===== config.mk =====
export PLATFORM = ihp-sg13g2
export DESIGN_NAME = pipeline_hazard_ctrl
export DESIGN_NICKNAME = d
export VERILOG_FILES = /design/src/rtl/pipeline_hazard_ctrl.sv
export SDC_FILE = /design/constraint.sdc
export NUM_CORES = 1
export LEC_CHECK = 0
export BUFFER_PORTS_ARGS = -buffer_cell sg13g2_buf_4
export CAP_MARGIN = 40
export CORE_ASPECT_RATIO = 0.75
export CORE_UTILIZATION = 59
export CTS_BUF_LIST = sg13g2_buf_4 sg13g2_buf_8
export DETAILED_ROUTE_END_ITERATION = 7
export GPL_TIMING_DRIVEN = 1
export HOLD_SLACK_MARGIN = 0.08
export PLACE_DENSITY_LB_ADDON = 0.25
export SLEW_MARGIN = 40
export SYNTH_ARGS = -nofsm -noshare
export SYNTH_HDL_FRONTEND = slang
export SYNTH_SLANG_ARGS = --single-unit

===== constraint.sdc =====
create_clock -name clk -period 4.6 [get_ports clk]
set_clock_uncertainty 0.2 [all_clocks]
set_input_delay 0.23 -clock clk [delete_from_list [all_inputs] [get_ports clk]]
set_output_delay 0.23 -clock clk [all_outputs]
set_load 0.01 [all_outputs]

===== src/rtl/pipeline_hazard_ctrl.sv =====
// pipeline_hazard_ctrl
//   Stall/flush/forward controller for a 5-stage pipeline. It detects load-use
//   hazards, squashes wrong-path instructions on a taken branch, and freezes
//   the pipe while data memory is busy. A run of not-ready memory cycles that
//   lasts too long parks the controller in HALT until reset. Stall and flush
//   events go to saturating debug counters.
//
// Parameters
//   MEM_TIMEOUT  consecutive not-ready MEM cycles before HALT (0 = never)
//   CNT_W        width of stall_cnt / flush_cnt
//
// Ports
//   clk, reset                    clock; synchronous active-low reset
//   id_rs1/id_rs2, id_use_rs1/2   sources of the ID instruction and their use
//   ex_rs1/ex_rs2, ex_rd          sources and destination held in ID/EX
//   ex_MemRead                    the ID/EX instruction is a load
//   br_taken                      branch resolved taken in EX
//   mem_rd, mem_RegWrite          EX/MEM destination and write flag
//   wb_rd, wb_RegWrite            MEM/WB destination and write flag
//   mem_req, mem_ready            MEM access present / completing this cycle
//   pc_we..exmem_we               pipeline register load enables
//   ifid/idex/memwb_flush         load a bubble (overrides the matching _we)
//   fwd_a, fwd_b                  00 regfile, 10 EX/MEM, 01 MEM/WB
//   mem_err                       high while halted
//   stall_cnt, flush_cnt          saturating event counters
module pipeline_hazard_ctrl #(
  parameter int unsigned MEM_TIMEOUT = 16,
  parameter int unsigned CNT_W       = 16
) (
  input  logic             clk,
  input  logic             reset,
  input  logic [4:0]       id_rs1,
  input  logic [4:0]       id_rs2,
  input  logic             id_use_rs1,
  input  logic             id_use_rs2,
  input  logic [4:0]       ex_rs1,
  input  logic [4:0]       ex_rs2,
  input  logic [4:0]       ex_rd,
  input  logic             ex_MemRead,
  input  logic             br_taken,
  input  logic [4:0]       mem_rd,
  input  logic             mem_RegWrite,
  input  logic [4:0]       wb_rd,
  input  logic             wb_RegWrite,
  input  logic             mem_req,
  input  logic             mem_ready,
  output logic             pc_we,
  output logic             ifid_we,
  output logic             idex_we,
  output logic             exmem_we,
  output logic             ifid_flush,
  output logic             idex_flush,
  output logic             memwb_flush,
  output logic [1:0]       fwd_a,
  output logic [1:0]       fwd_b,
  output logic             mem_err,
  output logic [CNT_W-1:0] stall_cnt,
  output logic [CNT_W-1:0] flush_cnt
);

  typedef enum logic [1:0] {
    RUN      = 2'd0,
    MEM_WAIT = 2'd1,
    HALT     = 2'd2
  } state_t;

  // Wide enough to hold MEM_TIMEOUT itself so wait_cnt+1 can be compared.
  localparam int unsigned WAIT_W = (MEM_TIMEOUT < 2) ? 1 : $clog2(MEM_TIMEOUT + 1);
  localparam logic [WAIT_W:0]   TIMEOUT_V = (WAIT_W + 1)'(MEM_TIMEOUT);
  localparam logic [WAIT_W-1:0] WAIT_ONE  = WAIT_W'(1);

  state_t            state_q, state_d;
  logic [WAIT_W-1:0] wait_q, wait_d;
  logic [CNT_W-1:0]  stall_q, flush_q;
  logic              stall_inc, flush_inc;

  logic       memstall;
  logic       loaduse;
  logic [WAIT_W:0] wait_inc;
  logic [1:0] fwd_a_raw, fwd_b_raw;

  assign memstall = mem_req & ~mem_ready;
  assign loaduse  = ex_MemRead & (ex_rd != 5'd0) &
                    ((id_use_rs1 & (id_rs1 == ex_rd)) |
                     (id_use_rs2 & (id_rs2 == ex_rd)));
  assign wait_inc = {1'b0, wait_q} + {{WAIT_W{1'b0}}, 1'b1};

  // EX/MEM is the younger producer, so it takes precedence over MEM/WB.
  always_comb begin
    fwd_a_raw = 2'b00;
    fwd_b_raw = 2'b00;
    if (mem_RegWrite && mem_rd != 5'd0 && mem_rd == ex_rs1)
      fwd_a_raw = 2'b10;
    else if (wb_RegWrite && wb_rd != 5'd0 && wb_rd == ex_rs1)
      fwd_a_raw = 2'b01;
    if (mem_RegWrite && mem_rd != 5'd0 && mem_rd == ex_rs2)
      fwd_b_raw = 2'b10;
    else if (wb_RegWrite && wb_rd != 5'd0 && wb_rd == ex_rs2)
      fwd_b_raw = 2'b01;
  end

  always_comb begin
    state_d     = state_q;
    wait_d      = wait_q;
    stall_inc   = 1'b0;
    flush_inc   = 1'b0;
    pc_we       = 1'b0;
    ifid_we     = 1'b0;
    idex_we     = 1'b0;
    exmem_we    = 1'b0;
    ifid_flush  = 1'b0;
    idex_flush  = 1'b0;
    memwb_flush = 1'b0;
    mem_err     = 1'b0;
    fwd_a       = fwd_a_raw;
    fwd_b       = fwd_b_raw;

    if (!reset) begin
      // Bubble everything while reset is held so nothing stale propagates.
      ifid_flush  = 1'b1;
      idex_flush  = 1'b1;
      memwb_flush = 1'b1;
      fwd_a       = 2'b00;
      fwd_b       = 2'b00;
      state_d     = RUN;
      wait_d      = '0;
    end else if (state_q == HALT) begin
      // Frozen with no bubbles; only reset leaves this state.
      mem_err = 1'b1;
    end else if (memstall) begin
      // Freeze everything upstream of MEM; MEM/WB takes a bubble each cycle.
      memwb_flush = 1'b1;
      stall_inc   = 1'b1;
      if (state_q == MEM_WAIT) begin
        if (MEM_TIMEOUT != 0 && wait_inc == TIMEOUT_V)
          state_d = HALT;
        else if (wait_q != '1)
          wait_d = wait_inc[WAIT_W-1:0];
      end else if (MEM_TIMEOUT == 1) begin
        state_d = HALT;
      end else begin
        state_d = MEM_WAIT;
        wait_d  = WAIT_ONE;
      end
    end else begin
      // Memory done (or idle): a branch frozen in EX is acted on right here.
      state_d = RUN;
      wait_d  = '0;
      if (br_taken) begin
        pc_we      = 1'b1;
        ifid_we    = 1'b1;
        idex_we    = 1'b1;
        exmem_we   = 1'b1;
        ifid_flush = 1'b1;
        idex_flush = 1'b1;
        flush_inc  = 1'b1;
      end else if (loaduse) begin
        // Hold PC and IF/ID, inject one bubble into ID/EX, let the load move on.
        idex_we    = 1'b1;
        exmem_we   = 1'b1;
        idex_flush = 1'b1;
        stall_inc  = 1'b1;
      end else begin
        pc_we    = 1'b1;
        ifid_we  = 1'b1;
        idex_we  = 1'b1;
        exmem_we = 1'b1;
      end
    end
  end

  always_ff @(posedge clk) begin
    if (!reset) begin
      state_q <= RUN;
      wait_q  <= '0;
      stall_q <= '0;
      flush_q <= '0;
    end else begin
      state_q <= state_d;
      wait_q  <= wait_d;
      if (stall_inc && stall_q != '1)
        stall_q <= stall_q + {{(CNT_W-1){1'b0}}, 1'b1};
      if (flush_inc && flush_q != '1)
        flush_q <= flush_q + {{(CNT_W-1){1'b0}}, 1'b1};
    end
  end

  assign stall_cnt = stall_q;
  assign flush_cnt = flush_q;

endmodule


# [After elaboration in Yosys (flattened, before gate mapping)]
# Index checks and enable logic that the tools add are counted.
[op_classes] n_addsub=3 n_eq_ne=15 muxes=40 bitwise_logic=8 n_reduce_logical=13
[op_table] op="$add 16x1->16 const B" n=2
[op_table] op="$ne 16x16->1 const B" n=2
[op_table] op="$eq 5x5->1" n=6
[op_table] op="$mux 1" n=29
[op_table] op="$mux 5" n=4
[op_table] op="$reduce_bool 5->1" n=3
[op_table] op="$mux 2" n=7
[op_table] op="$logic_and 1x1->1" n=8
[op_table] op="$add 5x1->6 const B" n=1
[op_table] op="$eq 6x5->1 const B" n=1
[op_table] op="$ne 3x2->1 const B" n=2
[op_table] op="$and 1x1->1" n=5
[op_table] op="$ne 5x5->1 const B" n=1
[op_table] op="$ne 3x3->1 const B" n=1
[op_table] op="$reduce_and 3->1" n=1
[op_table] op="$eq 2x1->1 const B" n=1
[op_table] op="$eq 2x2->1 const B" n=1
[op_table] op="$not 1->1" n=2
[op_table] op="$reduce_and 2->1" n=1
[op_table] op="$or 1x1->1" n=1
[totals] register_bits=39 in_bits=45 output_inout_bits=44 elab_cells=83

# [Depth between registers and ports, before layout]
# Gate-level depths: netlist of the first run.
[logic_depth] ltp_word=10 depth_mapped=9 mapped_depth_nobuf=6

# [Least setup slack after synthesis of the first run]
# No wires, ideal clock.
[synth_path] path_type="register -> register" startpoint="reg stall_q[1] (netlist: stall_cnt[1])" endpoint="reg stall_q[3] (netlist: stall_cnt[3])" arrival_ns=1.179 path_slack_ns=3.095 stages_incl_launch_ff=8 n_path_buf=1 synth_period_minus_slack_ns=1.505 path_cell_list="dfrbpq_1 > nand4_1 > nor4_2 > and2_2 > buf_8 > or3_2 > nand3_1 > a21oi_1"
[synth_via] elab_chain_len=2 word_cells_on_any_way=3
[synth_rtl] element="from (decl)" line="74" text="logic [CNT_W-1:0] stall_q, flush_q;"
[synth_rtl] element="from (signal assigned)" line="182" text="stall_q <= stall_q + {{(CNT_W-1){1'b0}}, 1'b1};"
[synth_rtl] element="branches (longest 2 deep; another with $add 16x1->16)"
# Parallel ways; which one is timed is not known.
# A chain may end at the register's enable or synchronous reset.

# [Final worst setup path of the first run]
[layout_path] startpoint="in reset" endpoint="out fwd_a[0]"
[layout_via] elab_chain_len=1
[layout_rtl] element="from (decl)" line="31" text="input logic reset,"
[layout_rtl] element="$mux 2" line="118" text="if (!reset) begin"
[layout_rtl] element="to (decl)" line="54" text="output logic [1:0] fwd_a,"
# Every way passes these cells.

==> run metrics, run 1 <==
Synth Cell Area=0.004888 sq mm; number of maximum-capacitance constraint violations=0; critical path endpoint category=output port; R2R setup slack=2.72 ns; initial antenna violation count=0; share of post-route cells with drive strength above 1=23.34%; r2r worst-path depth=8; hold worst-path end=wait_q[0]; Final Slew Violations=0; DRC violation total after the first TritonRoute iteration=167; die area=0.01595 sq mm; Layout Utilization=around 83%; setup-violating endpoint count in the final report=0; startpoint of the most critical hold path=mem_req; critical path class=in2out; CTS tree=built; post-synthesis to final-layout area growth=34.45%; Max FO, Critical Path=8; row cnt=20; number of global-route vias before repair=2779; x dimension of the die=140.1 um; die boundary height=between 100 and 150 um; Resize count post-CTS=0; Final period util=between 40% and 50%; synthesis-stage register bit count=39; most repeated cell in the gate-level netlist after synthesis=dfrbpq_1; count of filler cells inserted in the layout=roughly 320; worst stage delay on the critical path=about 0.35 ns; total congestion overflow after global routing=0; Cell Count Post-Placement=454; number of detailed-routing iterations run before antenna repair=4; top-area cell type share of the netlist area=39.09%; cell types with the largest area share after synthesis=dfrbpq_1, xor2_1, nor2_1, xnor2_1, nand3_1; GPL Wtd Cong=between 0.6 and 0.7; starting density of the core=61.79%; half-perimeter wire length after detailed placement=roughly 9.4 mm; peak ir drop on the vdd network=0.9619 mV; worst hold-check path type=in2reg; max-fanout violation count=0; cell type of the slowest stage on the worst timing path=dlygate4sd3_1; DRC viols=0; DR WL/cell=23.92 um; top_reg_cell synth=dfrbpq_1; maximum clock rate=485.9 MHz; number of instances in the synthesized netlist=329; number of sinks driven by the clock tree=39; total area of sequential cells=0.001911 sq mm; TritonCTS Buffers=9; pin count of the biggest net entering global routing=9; post-synth cell types=37; overall power of the completed layout=a little under 0.0007 W; largest buffer count on any clock path=2; number of top-level design ports=89; RSZ-0062 raised after global routing=false; required time of the critical path=4.17 ns; number of synthesis warnings=1; power density over the cells=103.8 mW/mm^2; antenna cell count=0; count of inserted tapcells=0; largest area contributor in the netlist=dfrbpq_1; Period minus WS final=between 2 and 2.5 ns; part of the Yosys area used for sequential elements=between 30% and 40%; most numerous cell on the critical path=buf_4; Total Nets Final=between 500 and 600; number of vias per cell=5.820; transition time at the pin with the least slew margin=about 0.47 ns; capture instance of the worst register-to-register path=stall_cnt[12]; CTS root buffer=buf_4; number of port buffers=88; Synth top cells by count=dfrbpq_1, nor2_1, xor2_1; Hold Violations, Final=0; status=finished, final reports clean; worst hold stages=4; standby leakage power=130.3 nW; Max transition margin=about 80%; global-route wire length before repair=17.78 mm; Cell Chain, Critical Path=dlygate4sd3_1, buf_4, buf_1, nand3_1, or4_1, nor4_1, buf_4; Data arrival, critical path=between 1.5 and 2 ns; total via count in the routed design=2718; global router's overall resource usage=under 10%; footprint of the multi-input gates=0.002720 sq mm; clock edge transition at the registers on the reported setup and hold paths=0.04 ns; Clock Latency Late Sink=0.22 ns; maximum level of the CTS H-tree=3; TNS Setup=0 ns; core area=roughly 0.0079 sq mm; Avg Synthesized Cell Area=14.86 sq um; total routed wirelength=approximately 11 mm; r2r startpoint=state_q[0]; number of nets with antenna violations after detailed routing=0; kind of launch point of the worst setup path=primary input; Post-Layout Cell Count=about 470
[logic make-up after synthesis]
group                     synth area share, %
and+or+nand+nor                         32.81
AOI/OAI and AO/OA                       9.538
xor gates and xnor gates                12.18
DFF                                     39.09
buffers and inverters                   5.123
muxes                                   1.114
other                                  0.1485
[repair_timing]
| action | CTS | global route |
|---|---|---|
| setup buffers | 0 | 0 |
| endpoints found under the hold margin | 7 | 0 |
| hold buffers | 3 | 0 |
[registers in the layout, summed over array words and instances, names as in the netlist]
register and flops:
flush_cnt 16, stall_cnt 16, state_q 2, wait_q 5
[layout make-up]
type	instances	area share [%]
Clock buffer	9	1.988
Clock inverter	1	0.08283
Inverter	20	1.657
Multi-Input combinational cell	256	41.39
Sequential cell	39	29.07
Tie cell	39	4.307
Timing Repair Buffer	103	21.51
[worst max path at each step]
stage               slack (ns)       endpoint         start
floorplan                 3.09   stall_cnt[3]  stall_cnt[1]
global placement          2.72  stall_cnt[12]      ex_rd[4]
detailed placement        2.67  stall_cnt[12]      ex_rd[4]
CTS                       2.55       fwd_a[0]         reset
global route              2.36  stall_cnt[12]     mem_ready
finish                    2.54       fwd_a[0]         reset
[placed cells by master, fill, tap and decap left out, types with 16 or more instances in the layout]
cell type,Yosys,layout
inv_1,20,21
nor2_1,37,37
nand2_1,16,16
dfrbpq_1,39,39
tiehi,1,39
xor2_1,25,25
a21oi_1,19,19
buf_4,1,97
nand3_1,21,21
nor3_1,16,16
xnor2_1,16,16
[where the power goes]
part / switching [W] / internal, W
clock: 0.0000711 / 0.0000722
combinational: 0.0000351 / 0.0000399
sequential: 0.00000240 / 0.000461
[metrics by stage]
step	hold slack, ns	area [sq um]	setup slack [ns]
after detailed placement	0.09068	6387	2.674
after global placement	0.08821	6387	2.724
final	0.09936	6572	2.542
after floorplan	0.07193	5164	3.095
after global routing	0.1121	6572	2.361
after CTS	0.09364	6572	2.552
[per-layer routing]
layer	vias up	track usage, %	wire, um
Metal1	1423	-	-
Metal2	1201	25.37	5696
Metal3	94	15.57	4993
Metal4	0	0.2130	480
Metal5	-	0	0
[worst max-delay path, delay by kind of cell]
| family | cells | cell delay [ns] |
|---|---|---|
| AND/OR/NAND/NOR | 3 | 0.59 |
| buffers and inverters | 4 | 0.81 |
Note: power is estimated with default switching activity, not from simulation.
==> inputs of run 2 (changes only) <==
Settings changed: ABC_AREA set to 1, CORE_UTILIZATION 59 to 54.
Clock period 4.6 ns to 1.9 ns, I/O delays scaled along.
==> run 2 against run 1 <==
Global-route usage is 0.87 points lower. First-iteration DRC count is 36% lower. Sequential share of layout area is 0.36 points lower. Critical path type is now reg2reg. Largest cell class unchanged. Highest routed layer is now Metal5.
==> run metrics, run 2 <==
starting density of the core=55.53%; CTS root buffer=buf_4; part of the Yosys area used for sequential elements=40.13%; antenna cell count=0; Cell Count Post-Placement=482; top_reg_cell synth=dfrbpq_1; power density over the cells=253.0 mW/mm^2; synthesis-stage register bit count=39; row cnt=21; largest family of logic cells by synthesized area=simple AND/OR/NAND/NOR gates; x dimension of the die=143.4 um; most congested layer reported by global routing=Metal2; total via count in the routed design=2768; Layout Utilization=77.90%; required time of the critical path=~1.8 ns; Period minus WS final=1.884 ns; number of global-route vias before repair=2747; r2r startpoint=flush_cnt[1]; Final Slew Violations=0; standby leakage power=157.7 nW; most repeated cell in the gate-level netlist after synthesis=nand2_1; routing usage on Metal2=24.60%; DR WL/cell=21.80 um; number of sinks driven by the clock tree=39; design internal power=about 0.0014 W; post-synthesis to final-layout area growth=40.28%; number of nets with antenna violations after detailed routing=0; maximum level of the CTS H-tree=3; switching power=0.0002878 W; worst hold-check path type=reg2reg; hold worst-path end=wait_q[1]; number of vias per cell=about 5.4; count of filler cells inserted in the layout=411; worst hold stages=2; number of synthesis warnings=1; area share of xor/xnor cells in the synthesized design=11.28%; total area of sequential cells=0.001918 sq mm; TritonCTS Buffers=9; footprint of the multi-input gates=0.002513 sq mm; Max FO, Critical Path=6; startpoint of the most critical hold path=wait_q[1]; capture instance of the worst register-to-register path=flush_cnt[2]; global router's overall resource usage=9.074%; number of maximum-capacitance constraint violations=0; maximum clock rate=between 500 and 600 MHz; CTS tree=built; Data arrival, critical path=1.79 ns; clock edge transition at the registers on the reported setup and hold paths=0.04 ns; pin count of the biggest net entering global routing=9; Final period util=between 90% and 100%; number of detailed-routing iterations run before antenna repair=4; cell types with the largest area share after synthesis=dfrbpq_1, xnor2_1, nand2_1, nor2_1, a21oi_1; R2R setup slack=roughly 0.016 ns; leading cell type in the layout, fill and taps excluded=buf_4; Comb pwr share=between 10% and 20%; Metal3 track utilization from global routing=12.84%; transition time at the pin with the least slew margin=0.2841 ns; global-route wire length before repair=17.32 mm; status=finished, final reports clean; Avg Synthesized Cell Area=approximately 14 sq um; initial antenna violation count=0; number of top-level design ports=89; share of the synthesized area in compound gates (AO/OA/AOI/OAI)=under 10%; core area=roughly 0.0086 sq mm; simple-gate share of the synthesized area=31.02%; kind of launch point of the worst setup path=flop; RSZ-0062 raised after global routing=true; largest buffer count on any clock path=2; Post-Layout Cell Count=511; post-synth cell types=30; number of instances in the synthesized netlist=351; GPL Wtd Cong=roughly 0.5; power share of the sequential group=66.7%; most frequent cells in the layout=buf_4, nand2_1, inv_1; Clock Latency Late Sink=0.23 ns; DRC violation total after the first TritonRoute iteration=between 100 and 150; largest area contributor in the netlist=dfrbpq_1; Synth top cells by count=nand2_1, inv_1, nor2_1; peak ir drop on the vdd network=2.777 mV; net switching share of the total power=17.03%; die boundary height=~120 um; Total Nets Final=557; total routed wirelength=11.14 mm; Placement Cell Area=roughly 0.0063 sq mm; max-fanout violation count=0; r2r worst-path depth=12; number of port buffers=88; share of post-route cells with drive strength above 1=25.83%; DRC viols=0; Metal4 usage in global routing=0%; post-synthesis mux area share=0%; Max transition margin=88.67%; half-perimeter wire length after detailed placement=8.906 mm; die area=0.01668 sq mm; setup-violating endpoint count in the final report=0; total congestion overflow after global routing=0; Synth Cell Area=around 0.0048 sq mm; pre-CTS WS=0.05514 ns; design area=0.006679 sq mm; clock network fraction of design power=a little over a fifth; Setup WS post-layout=0.01643 ns; top-area cell type share of the netlist area=approximately two fifths; count of inserted tapcells=0; Hold Violations, Final=0; critical path class=reg2reg; critical path endpoint category=flop
## run 2: changes by cell type after synthesis, moves of 12 or more
cell	before	now
xnor2_1	16	29
inv_1	20	41
xor2_1	25	8
and2_1	15	3
nand2_1	16	53
a21oi_1	19	31
## run 2: critical path, stage by stage, from the launching register on
cell	delay [ns]
dfrbpq_2	0.21
nand2_2	0.07
nor3_2	0.15
nand4_1	0.19
nor3_2	0.15
nand3_1	0.15
nor3_2	0.14
nand3_1	0.13
buf_4	0.12
buf_1	0.08
buf_1	0.07
nand3_1	0.05
a21oi_2	0.06
## run 2: cells by family (layout without fill, tap and decap cells)
logic type | after synthesis | count (layout)
other | 1 | 39
flip-flops | 39 | 39
AO/OA/AOI/OAI | 47 | 47
XOR/XNOR | 37 | 37
AND/OR/NAND/NOR | 172 | 172
buffers and inverters | 55 | 177
## run 2: how the worst max path moves through the flow
stage | start | end | slack [ns] | depth (start not counted)
floorplan | flush_cnt[1] | flush_cnt[0] | 0.23 | 12
global placement | flush_cnt[1] | flush_cnt[10] | 0.17 | 11
detailed placement | flush_cnt[1] | flush_cnt[2] | 0.06 | 11
CTS | reset | idex_flush | 0.01 | 12
global route | flush_cnt[0] | flush_cnt[11] | -0.10 | 12
finish | flush_cnt[1] | flush_cnt[2] | 0.02 | 12
## run 2: what timing repair did
item | 4_1_cts | 5_1_grt
endpoints found under the hold margin | 13 | 0
setup buffers | 0 | 15
resized for setup | 0 | 21
endpoints found under the setup margin | 0 | 30
hold buffers | 4 | 0
## run 2: cell type report
cell class	instances	area share (%)
multi-input cells	256	37.63
flip-flops and latches	39	28.71
repair buffers	125	23.91
tie cells	39	4.238
inverters	42	3.477
clock buffers	9	1.956
clock inverters	1	0.08150
## run 2: stage by stage
step	setup TNS [ns]	total power, W	hold WS [ns]
3_5_place_dp	0	0.001333	0.07536
4_1_cts	0	0.001692	0.08783
6_report	0	0.001690	0.09037
2_1_floorplan	0	0.001230	0.05453
3_3_place_gp	0	0.001326	0.06988
5_1_grt	-0.9467	0.001751	0.1024
## run 2: metal layers
layer | part of all wire (%) | wire length [um] | vias up
Metal1 | - | - | 1463
Metal2 | 60 | 6727 | 1255
Metal3 | 38 | 4224 | 48
Metal4 | 1.4 | 160 | 2
Metal5 | 0.23 | 26 | -
## run 2: power groups by stage
stage	logic [W]	clock network, W	registers, W
after floorplan	0.0000889	0	0.00114
after global placement	0.000186	0	0.00114
after detailed placement	0.000192	0	0.00114
after CTS	0.000199	0.000367	0.00113
after global routing	0.000225	0.000398	0.00113
final	0.000206	0.000356	0.00113
==> inputs of run 3 (changes only) <==
Settings changed: BUFFER_PORTS_ARGS -buffer_cell sg13g2_buf_4 to -buffer_cell sg13g2_buf_2, CORE_MARGIN set to 35.
==> run 3 against run 2 <==
The run now ends with setup timing unresolved. Global-route usage is 3.1 points lower. Routed wire length is 16% higher. Cell count is 0.20% higher. Combinational power is 15% lower. Sequential cell count stayed put. Register-to-register slack worse by 0.02 ns. Non-clock buffer count is 1 higher. Power is 1.7% lower. Clock power hardly changed. Die area is 62% higher. Worst setup slack worse by 0.022 ns. Final area is 7.0% lower. Largest power group unchanged.
==> run metrics, run 3 (synthesized netlist as in run 2, its figures left out) <==
clock edge transition at the registers on the reported setup and hold paths=0.04 ns; Hold Violations, Final=0; Max FO, Critical Path=7; number of port buffers=88; Placement Cell Area=0.005831 sq mm; pre-CTS WS=-0.02807 ns; peak ir drop on the vdd network=4.188 mV; setup-violating endpoint count in the final report=2; switching power=between 0.0002 and 0.0003 W; worst hold stages=2; violated checks=setup timing; design internal power=0.001374 W; design area=approximately 0.0062 sq mm; Data arrival, critical path=1.81 ns; total area of sequential cells=0.001918 sq mm; Total Nets Final=558; number of sinks driven by the clock tree=39; total congestion overflow after global routing=0; Final period util=100.3%; clock network fraction of design power=roughly a fifth; global router's overall resource usage=6.012%; cell type of the slowest stage on the worst timing path=dfrbpq_2; maximum clock rate=524.8 MHz; x dimension of the die=around 180 um; Comb pwr share=10.6%; worst setup path start=flush_cnt[0]; die boundary height=151.3 um; most congested layer reported by global routing=Metal2; total via count in the routed design=2773; DR WL/cell=25.19 um; Max transition margin=between 80 and 90%; share of post-route cells with drive strength above 1=25.39%; antenna cell count=0; CTS root buffer=buf_4; worst stage delay on the critical path=~0.21 ns; initial antenna violation count=0; critical path endpoint category=flop; half-perimeter wire length after detailed placement=roughly 11 mm; footprint of the multi-input gates=0.002486 sq mm; startpoint of the most critical hold path=wait_q[2]; Setup WS post-layout=-0.005511 ns; TritonCTS Buffers=9; DRC violation total after the first TritonRoute iteration=202; GPL Wtd Cong=0.5712; number of nets with antenna violations after detailed routing=0; Metal4 usage in global routing=0%; net switching share of the total power=about 17%; power share of the sequential group=between 60% and 70%; number of maximum-capacitance constraint violations=0; r2r startpoint=flush_cnt[0]; status=finished with violations; Cell Chain, Critical Path=nand2_2, nor3_2, nand4_1, buf_2, nor3_2, nand3_1, nor3_2, nand3_1, buf_4, buf_1, nand2_2, nand2_2, a21oi_2; number of global-route vias before repair=2720; critical path class=reg2reg; r2r worst-path depth=13; number of top-level design ports=89; number of detailed-routing iterations run before antenna repair=4; row cnt=20; largest buffer count on any clock path=2; number of vias per cell=5.416; die area=between 0.02 and 0.03 sq mm; RSZ-0062 raised after global routing=true; Final Slew Violations=0; most frequent cells in the layout=buf_2, nand2_1, nor2_1; starting density of the core=approximately three fifths; Clock Latency Late Sink=0.22 ns; leading cell type in the layout, fill and taps excluded=buf_2; kind of launch point of the worst setup path=flop; CTS tree=built; power density over the cells=267.3 mW/mm^2; post-synthesis to final-layout area growth=30.45%; global-route wire length before repair=18.32 mm; pin count of the biggest net entering global routing=9; worst hold-check path type=reg2reg; transition time at the pin with the least slew margin=0.2783 ns; count of inserted tapcells=0; count of filler cells inserted in the layout=409; Period minus WS final=1.906 ns; maximum level of the CTS H-tree=3; max-fanout violation count=0; routing usage on Metal2=14.49%; core area=0.008165 sq mm; standby leakage power=between 100 and 150 nW; Metal3 track utilization from global routing=between 9 and 10%; DRC viols=0; required time of the critical path=about 1.8 ns; total routed wirelength=around 13 mm
==> run 3: cell count changes in the layout (fill, tap and decap cells not counted) <==
cell	change
a21oi_1	+3
nand2_1	+3
buf_1	-2
inv_2	+2
a21oi_2	-3
buf_2	+89
buf_8	+1
inv_1	-2
nand2_2	-3
dlygate4sd3_1	+1
buf_4	-88
==> run 3: metrics by stage <==
stage | util (%) | TNS, ns | instances | power, W | hold slack (ns)
2_1_floorplan | - | 0 | 389 | 0.001230 | 0.05453
3_3_place_gp | 71.42 | 0 | 483 | 0.001300 | 0.06771
3_5_place_dp | 71.42 | -0.05978 | 483 | 0.001306 | 0.06540
4_1_cts | 74.20 | 0 | 499 | 0.001662 | 0.09216
5_1_grt | 76.07 | -0.9310 | 512 | 0.001718 | 0.1060
6_report | 76.07 | -0.009917 | 512 | 0.001660 | 0.09176
==> run 3: metal layers <==
layer,wire length (um),up-vias
Metal2,6944,1235
Metal4,403,0
Metal3,5550,73
Metal1,-,1465
Metal5,0,-
==> run 3: worst paths after layout <==
| check | endpoint | slack (ns) |
|---|---|---|
| worst min-delay path | wait_q[2] | 0.09 |
| worst max-delay path | flush_cnt[0] | -0.006 |
| worst max register to register | flush_cnt[0] | -0.006 |
| worst min register to register | wait_q[2] | 0.09 |
==> run 3: what timing repair did <==
action / CTS / global route
pin swaps: 0 / 7
hold buffers: 5 / 0
setup endpoints to repair: 5 / 29
setup buffers: 1 / 13
resized for setup: 1 / 18
endpoints found under the hold margin: 14 / 0
==> run 3: area by class of cell <==
| class | instances | area share (%) |
|---|---|---|
| repair buffers | 126 | 18.55 |
| clock buffers | 9 | 2.103 |
| flip-flops and latches | 39 | 30.88 |
| clock inverters | 1 | 0.08764 |
| multi-input cells | 256 | 40.02 |
| tie cells | 39 | 4.557 |
| inverters | 42 | 3.798 |
==> run 3: worst max-delay path, delay by kind of cell (launching register included) <==
kind | cells | cell delay, ns
AOI/OAI and AO/OA | 1 | 0.05
buffers and inverters | 3 | 0.34
DFF | 1 | 0.21
and+or+nand+nor | 9 | 1.00
==> run 3: power by group through the flow <==
stage	registers [W]	clock network, W	logic [W]
final	0.00113	0.000356	0.000176
after global routing	0.00113	0.000398	0.000193
after CTS	0.00113	0.000364	0.000171
after detailed placement	0.00114	0	0.000165
after global placement	0.00114	0	0.000160
after floorplan	0.00114	0	0.0000889
